$ cat config.mk
export PLATFORM = ihp-sg13g2
export DESIGN_NAME = enc_tx_sequencer
export DESIGN_NICKNAME = d
export VERILOG_FILES = /design/src/rtl/enc8b10b_pkg.sv /design/src/rtl/comma_interval_cnt.sv /design/src/rtl/enc_tx_sequencer.sv
export SDC_FILE = /design/constraint.sdc
export NUM_CORES = 1
export LEC_CHECK = 0
export BUFFER_PORTS_ARGS = -buffer_cell sg13g2_buf_2
export CORE_UTILIZATION = 50
export CTS_BUF_LIST = sg13g2_buf_4 sg13g2_buf_8 sg13g2_buf_16
export CTS_CLUSTER_DIAMETER = 80
export DETAILED_ROUTE_END_ITERATION = 10
export PLACE_DENSITY = 0.76
export SYNTH_ARGS = -nofsm -noshare
export SYNTH_HDL_FRONTEND = slang
export SYNTH_SLANG_ARGS = --single-unit
$ cat constraint.sdc
create_clock -name clk -period 1.9 [get_ports clk]
set_input_delay 0.285 -clock clk [delete_from_list [all_inputs] [get_ports clk]]
set_output_delay 0.285 -clock clk [all_outputs]
set_load 0.01 [all_outputs]
$ cat src/rtl/enc8b10b_pkg.sv
// Shared 8B/10B link-layer constants: control characters and the transmit scheduler states.
package enc8b10b_pkg;

    localparam logic [7:0] K28_5 = 8'hBC;  // comma
    localparam logic [7:0] K27_7 = 8'hFB;  // start of frame
    localparam logic [7:0] K29_7 = 8'hFD;  // end of frame
    localparam logic [7:0] K30_7 = 8'hFE;  // abort

    typedef enum logic [2:0] {
        TRAIN,
        IDLE,
        DATA,
        EOF,
        ABORT
    } tx_state_e;

endpackage

$ cat src/rtl/comma_interval_cnt.sv
// Saturating count of non-comma characters since the last K28.5; flags when a comma must go out next.
module comma_interval_cnt #(
    parameter int COMMA_INTERVAL = 64
) (
    input  logic clk,
    input  logic rst,
    input  logic is_comma,
    input  logic advance,
    output logic comma_due
);

    localparam int CW = $clog2(COMMA_INTERVAL);
    localparam logic [CW-1:0] CMAX = CW'(COMMA_INTERVAL - 1);

    logic [CW-1:0] ccnt;

    always_ff @(posedge clk) begin
        if (rst) begin
            ccnt <= '0;
        end else if (advance) begin
            if (is_comma)
                ccnt <= '0;
            else if (ccnt != CMAX)
                ccnt <= ccnt + CW'(1);
        end
    end

    assign comma_due = (ccnt == CMAX);

endmodule

$ cat src/rtl/enc_tx_sequencer.sv
// Transmit scheduler ahead of the 8B/10B encoder: training, idle commas, framed payload,
// and forced periodic K28.5 for receiver comma alignment.
module enc_tx_sequencer
    import enc8b10b_pkg::*;
#(
    parameter int TRAIN_LEN      = 16,
    parameter int COMMA_INTERVAL = 64
) (
    input  logic        clk,
    input  logic        rst,
    input  logic        tx_retrain,
    input  logic [7:0]  s_data,
    input  logic        s_valid,
    input  logic        s_last,
    output logic        s_ready,
    output logic [7:0]  enc_data,
    output logic        enc_k,
    output logic        enc_valid,
    output logic        link_up,
    output logic [15:0] frame_cnt
);

    localparam int TW = (TRAIN_LEN > 1) ? $clog2(TRAIN_LEN) : 1;
    localparam logic [TW-1:0] TLAST = TW'(TRAIN_LEN - 1);

    tx_state_e     state;
    logic [TW-1:0] tcnt;
    logic          comma_due;
    logic          xfer;
    logic          sof_go;
    logic          eof_go;
    logic          emit_comma;

    assign s_ready = !rst && (state == DATA) && !comma_due && !tx_retrain;
    assign xfer    = s_valid && s_ready;
    assign sof_go  = (state == IDLE) && !tx_retrain && s_valid && !comma_due;
    assign eof_go  = (state == EOF) && !tx_retrain && !comma_due;

    // Anything that is not SOF, payload, EOF or ABORT goes out as K28.5.
    assign emit_comma = !(sof_go || xfer || eof_go || (state == ABORT));

    // A character leaves every cycle out of reset, so the counter always advances.
    comma_interval_cnt #(
        .COMMA_INTERVAL(COMMA_INTERVAL)
    ) u_ccnt (
        .clk      (clk),
        .rst      (rst),
        .is_comma (emit_comma),
        .advance  (1'b1),
        .comma_due(comma_due)
    );

    always_ff @(posedge clk) begin
        if (rst) begin
            state     <= TRAIN;
            tcnt      <= '0;
            enc_data  <= K28_5;
            enc_k     <= 1'b1;
            enc_valid <= 1'b0;
            link_up   <= 1'b0;
            frame_cnt <= '0;
        end else begin
            enc_valid <= 1'b1;
            enc_data  <= K28_5;
            enc_k     <= 1'b1;
            case (state)
                TRAIN: begin
                    if (tx_retrain) begin
                        tcnt    <= '0;
                        link_up <= 1'b0;
                    end else if (tcnt == TLAST) begin
                        tcnt    <= '0;
                        link_up <= 1'b1;
                        state   <= IDLE;
                    end else begin
                        tcnt <= tcnt + TW'(1);
                    end
                end
                IDLE: begin
                    if (tx_retrain) begin
                        tcnt    <= '0;
                        link_up <= 1'b0;
                        state   <= TRAIN;
                    end else if (sof_go) begin
                        enc_data <= K27_7;
                        state    <= DATA;
                    end
                end
                DATA: begin
                    // Retrain already masked s_ready, so a pending last byte is dropped.
                    if (tx_retrain) begin
                        state <= ABORT;
                    end else if (xfer) begin
                        enc_data <= s_data;
                        enc_k    <= 1'b0;
                        if (s_last)
                            state <= EOF;
                    end
                end
                EOF: begin
                    if (tx_retrain) begin
                        state <= ABORT;
                    end else if (eof_go) begin
                        enc_data  <= K29_7;
                        frame_cnt <= frame_cnt + 16'd1;
                        state     <= IDLE;
                    end
                end
                ABORT: begin
                    enc_data <= K30_7;
                    tcnt     <= '0;
                    link_up  <= 1'b0;
                    state    <= TRAIN;
                end
                default: begin
                    state <= TRAIN;
                end
            endcase
        end
    end

endmodule

==> out/qor.yml, run 1 <==
status: "finished, final reports clean"
grt_pass1_vias: 1837
synth.distinct_cells: 29
slowest_delay_ns: 0.41
fmax_ghz: 0.720
clkSinkCount: 40
crit_path_cell_trace: "nand3_1 > o21ai_1 > buf_1 > nor4_1 > mux2_1"
total_power_mw: 1.51
p_leak_nw: 181
placementRows: 22
drt_iter0_drc: 105
h-tree-depth: 3
rsz0062_at_grt: "no"
syn_area_per_cell_um2: 16.6
synth_area_um2: 3810
fp.coreArea_um2: 7220
routed-via-count: 1746
wirelength_metal2_um: 3490
finish.net_count: 333
ys_seq_elements: 40
drive_gt1_share_pct: 15.7
required_ns: 2.00
synth_area_leaders: "dfrbpq_1 (51%), mux2_1 (6.2%), nor2_1 (4.4%), a21oi_1 (4.0%), nor3_1 (3.3%)"
finalHoldViolations: 0
ios: 41
grt-ovfl-total: 0
ctsRootBufferMaster: "buf_4"
drc: 0
finClkSkew_ns: 0.00556
finalSetupTns_ns: 0
netlist_instances: 230
track_usage_pct: 6.30
crit_fanout: 8
cts.repair.resized: 0
wl_per_cell_um: 20.3
dp_cells: 309
clk_latency_ns: 0.22
drv_cap: 0
cp_slowest_cell: "o21ai_1"
wl_metal4_um: 80
gp_congestion: 0.473
area_growth_syn_to_layout_pct: 19.7
dieArea_um2: 15000
holdBufCountCts: 0
io_buffer_count: 40
clk_pin_slew_ns: 0.04
cp_top_family: "compound AO/OA/AOI/OAI gates"
antenna_found_initial: 0
clockBufferDepth: 2
hpwl_um: 5180
grt_first_pass_wirelength_um: 10500
power_density_nw_per_um2: 332
tapCellCount: 0
drv_fanout: 0
wl_um: 6450
fillers: 388
min_path_type: "input port to flip-flop"
finalNonFillerCells: 318
wl_metal3_um: 2880
peakVddDrop_v: 0.00328
critPathKind: "flip-flop to flip-flop"
viasPerCell: 5.49
synth_top_area_cell: "dfrbpq_1"
yosysWarningCount: 1
top_layer: "Metal4"
cts_setup_buffers: 0
slew_headroom_pct: 81.7
slew_viol_final: 0
critPathLaunchType: "flip-flop"
period_share_pct: 73.1
cp_num_buf_inv: 1
cp-end-kind: "flip-flop"
die_w_um: 122
worst_slew_pin_slew_ns: 0.459
drtAntennaViolNets: 0
cts_tree: "done"
die_h_um: 122
first_pass_iters: 4
ys.flop_type: "dfrbpq_1"
start_util_pct: 52.8
worstPathArrival_ns: 1.49
fin_crit_ns: 1.39
setup_violations: 0
antenna_cells: 0
grt_max_degree: 9
cts_buffers: 9
yosys.area.top_type_share_pct: 51.4
layout_common_cells: "dfrbpq_1 (40), tiehi (40), buf_2 (40)"
yosysSeqAreaShare_pct: 51.4
-- per-layer routing --
metal / track usage, % / vias to the layer above
Metal5: 0 / -
Metal2: 16.2 / 739
Metal4: 0 / 0
Metal1: - / 978
Metal3: 9.78 / 29
-- registers in the layout, summed over array words and instances (netlist names) --
register,flops
state,3
link_up,1
u_ccnt.ccnt,6
enc_data,8
tcnt,4
frame_cnt,16
enc_valid,1
enc_k,1
-- through the flow --
stage          hold WS (ns)  worst slack [ns]  cell area (um2)  util [%]
6_report              0.235             0.510             4560      63.2
3_3_place_gp          0.289             0.491             4430      61.4
2_1_floorplan         0.273             0.762             4100         -
5_1_grt               0.214             0.373             4560      63.2
3_5_place_dp          0.292             0.430             4430      61.4
4_1_cts               0.224             0.512             4560      63.2
-- report_power, final --
part / internal [mW] / switching, mW
sequential: 1.12 / 0.00217
clock: 0.173 / 0.170
combinational: 0.0150 / 0.0300
-- synthesized netlist by cell type, types with 5 or more instances --
cell type  number
nor4_1          6
nor3_1         14
buf_1           8
inv_1          10
or2_1           6
nand2_1        15
nor2b_1        13
a21oi_1        17
nor2_1         23
nand4_1         7
o21ai_1        12
nand2b_1        5
nand3_1        12
dfrbpq_1       40
mux2_1         13
-- cells by family (layout without fill, tap and decap cells) --
logic type	after synthesis	after routing	synth area share, %
xor+xnor	1	1	0.381
simple gates	116	116	27.8
other cells	1	40	0.190
flops	40	40	51.4
mux	13	13	6.19
compound gates	38	38	9.80
buf+inv	21	70	4.19
-- worst paths after layout --
| path | startpoint | end | cells past startpoint | slack (ns) |
|---|---|---|---|---|
| max reg2reg | u_ccnt.ccnt[0]$_SDFFE_PP0P_ | frame_cnt[13]$_SDFFE_PP0P_ | 5 | 0.51 |
| max | u_ccnt.ccnt[0]$_SDFFE_PP0P_ | frame_cnt[13]$_SDFFE_PP0P_ | 5 | 0.51 |
| min reg2reg | u_ccnt.ccnt[2]$_SDFFE_PP0P_ | u_ccnt.ccnt[2]$_SDFFE_PP0P_ | 2 | 0.30 |
| min | s_data[3] | enc_data[3]$_SDFF_PP1_ | 2 | 0.23 |
-- cell type report --
cell class / instances / area [um2] / share of cell area (%)
Inverter: 10 / 54.4 / 1.19
Sequential cell: 40 / 1960 / 42.9
Timing Repair Buffer: 51 / 443 / 9.70
Tie cell: 40 / 290 / 6.36
Clock buffer: 9 / 131 / 2.86
Multi-Input combinational cell: 168 / 1690 / 36.9
Power figures use the tool's default switching activity.
==> run 2, diff against run 1 <==
==> constraint.sdc (replaced) <==
create_clock -name clk -period 1.35 [get_ports clk]
set_input_delay 0.2025 -clock clk [delete_from_list [all_inputs] [get_ports clk]]
set_output_delay 0.2025 -clock clk [all_outputs]
set_load 0.01 [all_outputs]
==> run 2 against run 1 <==
Compared with the run above:
- clock power up 44%
- power up 42%
- die area is the same
- count of clock-buffer cells in the layout stayed put
- design area is 1.1% higher
- critical path type is now flip-flop to output pin
- critical endpoint is now s_ready
- largest cell class unchanged
==> out/qor.yml, run 2 (same netlist as run 1, synthesis figures left out) <==
status: "finished, final reports clean"
p_clk_share_pct: 23.2
gp_congestion: 0.473
drtAntennaViolNets: 0
power_density_nw_per_um2: 465
cp-end-kind: "output pin"
r2r_cells: 4
wl_metal4_um: 202
clk_latency_ns: 0.22
power_switching_share_pct: 13.9
placementRows: 22
grt_max_degree: 9
finClkSkew_ns: 0.00560
regArea_um2: 1960
drive_gt1_share_pct: 16.4
dp_slack_ns: 0.154
grt-ovfl-total: 0
wl_metal3_um: 3040
rsz0062_at_grt: "no"
drc: 0
fin_ws_ns: 0.0971
min_path_type: "input port to flip-flop"
antenna_found_initial: 0
p_switching_uw: 299
wl_per_cell_um: 21.3
r2r-end: "frame_cnt[12]$_SDFFE_PP0P_"
drv_fanout: 0
drt_iter0_drc: 136
combPwrFrac_pct: 3.0
wl_um: 6900
worst_slew_pin_slew_ns: 0.258
layout_common_cells: "buf_2 (41), dfrbpq_1 (40), tiehi (40)"
slew_headroom_pct: 89.7
reg.largest.list: "frame_cnt: 16 flops, enc_data: 8 flops, u_ccnt.ccnt: 6 flops"
fmax_ghz: 0.798
wirelength_metal2_um: 3650
ios: 41
cts_tree: "done"
track_usage_pct: 6.80
finalHoldViolations: 0
finalSetupTns_ns: 0
reg2reg_from: "frame_cnt[2]$_SDFFE_PP0P_"
clk_pin_slew_ns: 0.04
largest_register: "frame_cnt"
clkSinkCount: 40
ctsRootBufferMaster: "buf_4"
final_common_cell: "buf_2"
period_share_pct: 92.8
h-tree-depth: 3
critPathLaunchType: "flip-flop"
viasPerCell: 5.58
min_path_cells: 2
hold_path_startpoint: "s_data[3]"
io_buffer_count: 40
cts_buffers: 9
slew_viol_final: 0
finish.net_count: 338
first_pass_iters: 4
routed-via-count: 1801
dieArea_um2: 15000
fin_crit_ns: 1.25
setup_violations: 0
grt_first_pass_wirelength_um: 11000
clockBufferDepth: 2
crit_fanout: 8
hold_end: "enc_data[3]$_SDFF_PP1_"
multi_input_area_um2: 1690
internal_power_mw: 1.84
p_seq_share_pct: 73.8
required_ns: 1.15
fillers: 379
cts.repair.resized: 0
die_w_um: 122
area_growth_syn_to_layout_pct: 21.0
reg2reg_slack_ns: 0.13
critPathKind: "flip-flop to output pin"
p_leak_nw: 183
grt_pass1_vias: 1874
cts_setup_buffers: 0
start_util_pct: 52.8
largest_reg_flops: 16
fp.coreArea_um2: 7220
antenna_cells: 0
drv_cap: 0
holdBufCountCts: 0
peakVddDrop_v: 0.00300
hpwl_um: 5460
worstPathArrival_ns: 1.05
die_h_um: 122
tapCellCount: 0
-- run 2: cell types whose count changed in the layout (fill, tap and decap cells not counted), sizes merged --
cell  delta
buf      +5
-- run 2: per-stage QoR --
| stage | utilization (%) | area (um2) | cells | power (mW) | hold slack [ns] |
|---|---|---|---|---|---|
| 6_report | 63.8 | 4610 | 323 | 2.14 | 0.154 |
| 5_1_grt | 63.8 | 4610 | 323 | 2.22 | 0.124 |
| 4_1_cts | 63.8 | 4610 | 323 | 2.16 | 0.147 |
| 3_5_place_dp | 62.0 | 4480 | 314 | 1.66 | 0.296 |
| 3_3_place_gp | 62.0 | 4480 | 314 | 1.66 | 0.287 |
| 2_1_floorplan | - | 4100 | 269 | 1.64 | 0.273 |
-- run 2: worst max path at each step --
stage | from | end | cells after the start
4_1_cts | u_ccnt.ccnt[1]$_SDFFE_PP0P_ | s_ready | 4
3_3_place_gp | frame_cnt[2]$_SDFFE_PP0P_ | frame_cnt[13]$_SDFFE_PP0P_ | 4
5_1_grt | state[1]$_SDFFE_PP0P_ | s_ready | 4
6_report | state[1]$_SDFFE_PP0P_ | s_ready | 4
3_5_place_dp | frame_cnt[2]$_SDFFE_PP0P_ | frame_cnt[12]$_SDFFE_PP0P_ | 4
2_1_floorplan | state[2]$_SDFFE_PP0P_ | frame_cnt[13]$_SDFFE_PP0P_ | 5
-- run 2: area by class of cell --
| cell class | instances | area share, % |
|---|---|---|
| clock buffers | 9 | 2.83 |
| tie cells | 40 | 6.29 |
| multi-input cells | 168 | 36.6 |
| flip-flops and latches | 40 | 42.5 |
| inverters | 10 | 1.18 |
| repair buffers | 56 | 10.6 |
-- run 2: power by group through the flow --
stage	logic [mW]	clock network, mW	registers [mW]
floorplan	0.0376	0	1.60
global placement	0.0614	0	1.60
detailed placement	0.0630	0	1.60
CTS	0.0631	0.515	1.58
global route	0.0754	0.565	1.58
finish	0.0650	0.497	1.58
-- run 2: layer usage --
| metal | vias to the layer above | global-route usage, % | share of wire (%) |
|---|---|---|---|
| Metal1 | 987 | - | - |
| Metal3 | 41 | 10.4 | 44 |
| Metal5 | - | 0 | 0 |
| Metal2 | 773 | 17.7 | 53 |
| Metal4 | 0 | 0 | 2.9 |
-- run 2: worst max-delay path: stages, from the launching register on --
cell	delay (ns)
dfrbpq_1	0.25
buf_1	0.19
nand2b_1	0.15
nor3_1	0.12
buf_2	0.11
==> run 3, diff against run 2 <==
--- a/config.mk
+++ b/config.mk
@@ -11,6 +11,7 @@
 export CTS_CLUSTER_DIAMETER = 80
 export DETAILED_ROUTE_END_ITERATION = 10
 export PLACE_DENSITY = 0.76
+export RECOVER_POWER = 25
 export SYNTH_ARGS = -nofsm -noshare
 export SYNTH_HDL_FRONTEND = slang
 export SYNTH_SLANG_ARGS = --single-unit
==> constraint.sdc (replaced) <==
create_clock -name clk -period 1.42 [get_ports clk]
set_input_delay 0.213 -clock clk [delete_from_list [all_inputs] [get_ports clk]]
set_output_delay 0.213 -clock clk [all_outputs]
set_load 0.01 [all_outputs]
==> run 3 against run 2 <==
Compared with the run above:
- cell count stayed put
- global-route usage is 0.21 points lower
- critical path type unchanged
- power is 4.5% lower
- count of clock-buffer cells in the layout stayed put
- wire length is 3.6% lower
- via count is 1.7% higher
- worst setup slack better by 0.040 ns
- critical endpoint unchanged
- sequential share of layout area is 0.39 points higher
- register-to-register slack better by 0.04 ns
==> out/qor.yml, run 3 (same netlist as run 1, synthesis figures left out) <==
hold_path_startpoint: "s_data[3]"
peakVddDrop_v: 0.00423
start_util_pct: 52.8
status: "finished, final reports clean"
cts_buffers: 9
clk_pin_slew_ns: 0.04
track_usage_pct: 6.59
clkSinkCount: 40
dieArea_um2: 15000
largest_register: "frame_cnt"
drive_gt1_share_pct: 10.5
holdBufCountCts: 0
grt_pass1_vias: 1823
slew_viol_final: 0
slew_headroom_pct: 89.5
drv_cap: 0
drv_fanout: 0
grt_first_pass_wirelength_um: 10900
cp-end-kind: "output pin"
layout_common_cells: "dfrbpq_1 (40), tiehi (40), buf_1 (32)"
drtAntennaViolNets: 0
first_pass_iters: 4
fin_crit_ns: 1.28
timing.hold.ws_ns: 0.156
required_ns: 1.21
startpoint: "u_ccnt.ccnt[0]$_SDFFE_PP0P_"
drt_iter0_drc: 75
fmax_ghz: 0.779
cts_setup_buffers: 0
cp_slowest_cell: "nor2_1"
io_buffer_count: 40
worst_slew_pin_slew_ns: 0.262
ios: 41
finalHoldViolations: 0
critPathKind: "flip-flop to output pin"
power_density_nw_per_um2: 448
reg.largest.list: "frame_cnt: 16 flops, enc_data: 8 flops, u_ccnt.ccnt: 6 flops"
p_leak_nw: 182
gp_congestion: 0.473
clk_latency_ns: 0.23
routed-via-count: 1831
cp_top_family: "simple AND/OR/NAND/NOR gates"
finClkSkew_ns: 0.00650
die_w_um: 122
crit_path_cell_trace: "nand3_1 > nor2_1 > nor3_1 > buf_2"
cts.repair.resized: 0
cp_num_buf_inv: 1
tapCellCount: 0
min_path_type: "input port to flip-flop"
slowest_delay_ns: 0.25
reg2reg_from: "state[2]$_SDFFE_PP0P_"
clockBufferDepth: 2
setup_violations: 0
grt-ovfl-total: 0
area_growth_syn_to_layout_pct: 19.9
viasPerCell: 5.67
worstPathArrival_ns: 1.07
cts_tree: "done"
hpwl_um: 5230
drc: 0
dp_cells: 314
total_power_mw: 2.05
critPathLaunchType: "flip-flop"
antenna_found_initial: 0
h-tree-depth: 3
largest_reg_flops: 16
finish.net_count: 338
finalSetupTns_ns: 0
wl_per_cell_um: 20.6
period_share_pct: 90.4
die_h_um: 122
ctsRootBufferMaster: "buf_4"
wl_um: 6650
finalNonFillerCells: 323
rsz0062_at_grt: "no"
antenna_cells: 0
utilization_pct: 63.3
placementRows: 22
fp.coreArea_um2: 7220
grt_max_degree: 9
crit_fanout: 6
-- run 3: cell count changes in the layout (fill, tap and decap cells not counted) --
cell / change
buf_1: +18
buf_2: -17
buf_4: -1
nor2_1: +1
nor2_2: -1
-- run 3: final cells by class --
class	instances	area [um2]
Sequential cell	40	1960
Clock buffer	9	131
Fill cell	391	2650
Multi-Input combinational cell	168	1690
Inverter	10	54.4
Timing Repair Buffer	56	450
Tie cell	40	290
-- run 3: worst register-to-register path, delay by kind of cell, from the launching register on --
| family | cells | stage delay, ns |
|---|---|---|
| flip-flops | 1 | 0.24 |
| multiplexers | 1 | 0.19 |
| AND/OR/NAND/NOR | 3 | 0.40 |
| buffers and inverters | 2 | 0.30 |
-- run 3: through the flow --
| step | setup slack [ns] | area [um2] |
|---|---|---|
| after floorplan | 0.324 | 4100 |
| after global placement | 0.181 | 4470 |
| after detailed placement | 0.157 | 4470 |
| after CTS | 0.117 | 4600 |
| after global routing | 0.0118 | 4570 |
| final | 0.137 | 4570 |
-- run 3: final timing paths --
path                            slack [ns]                          end  depth (start not counted)
worst min register to register        0.30  u_ccnt.ccnt[2]$_SDFFE_PP0P_                          2
worst min-delay path                  0.16       enc_data[3]$_SDFF_PP1_                          2
worst max register to register        0.17    frame_cnt[9]$_SDFFE_PP0P_                          6
worst max-delay path                  0.14                      s_ready                          4
-- run 3: layer usage --
layer | routed length (um) | GRT usage (%) | vias up
Metal1 | - | - | 987
Metal2 | 3450 | 16.7 | 805
Metal3 | 3030 | 10.2 | 39
Metal4 | 170 | 0.160 | 0
Metal5 | 0 | 0 | -
-- run 3: power by group --
part           internal, mW  switching, mW
combinational        0.0196         0.0410
sequential             1.50        0.00290
clock                 0.232          0.251
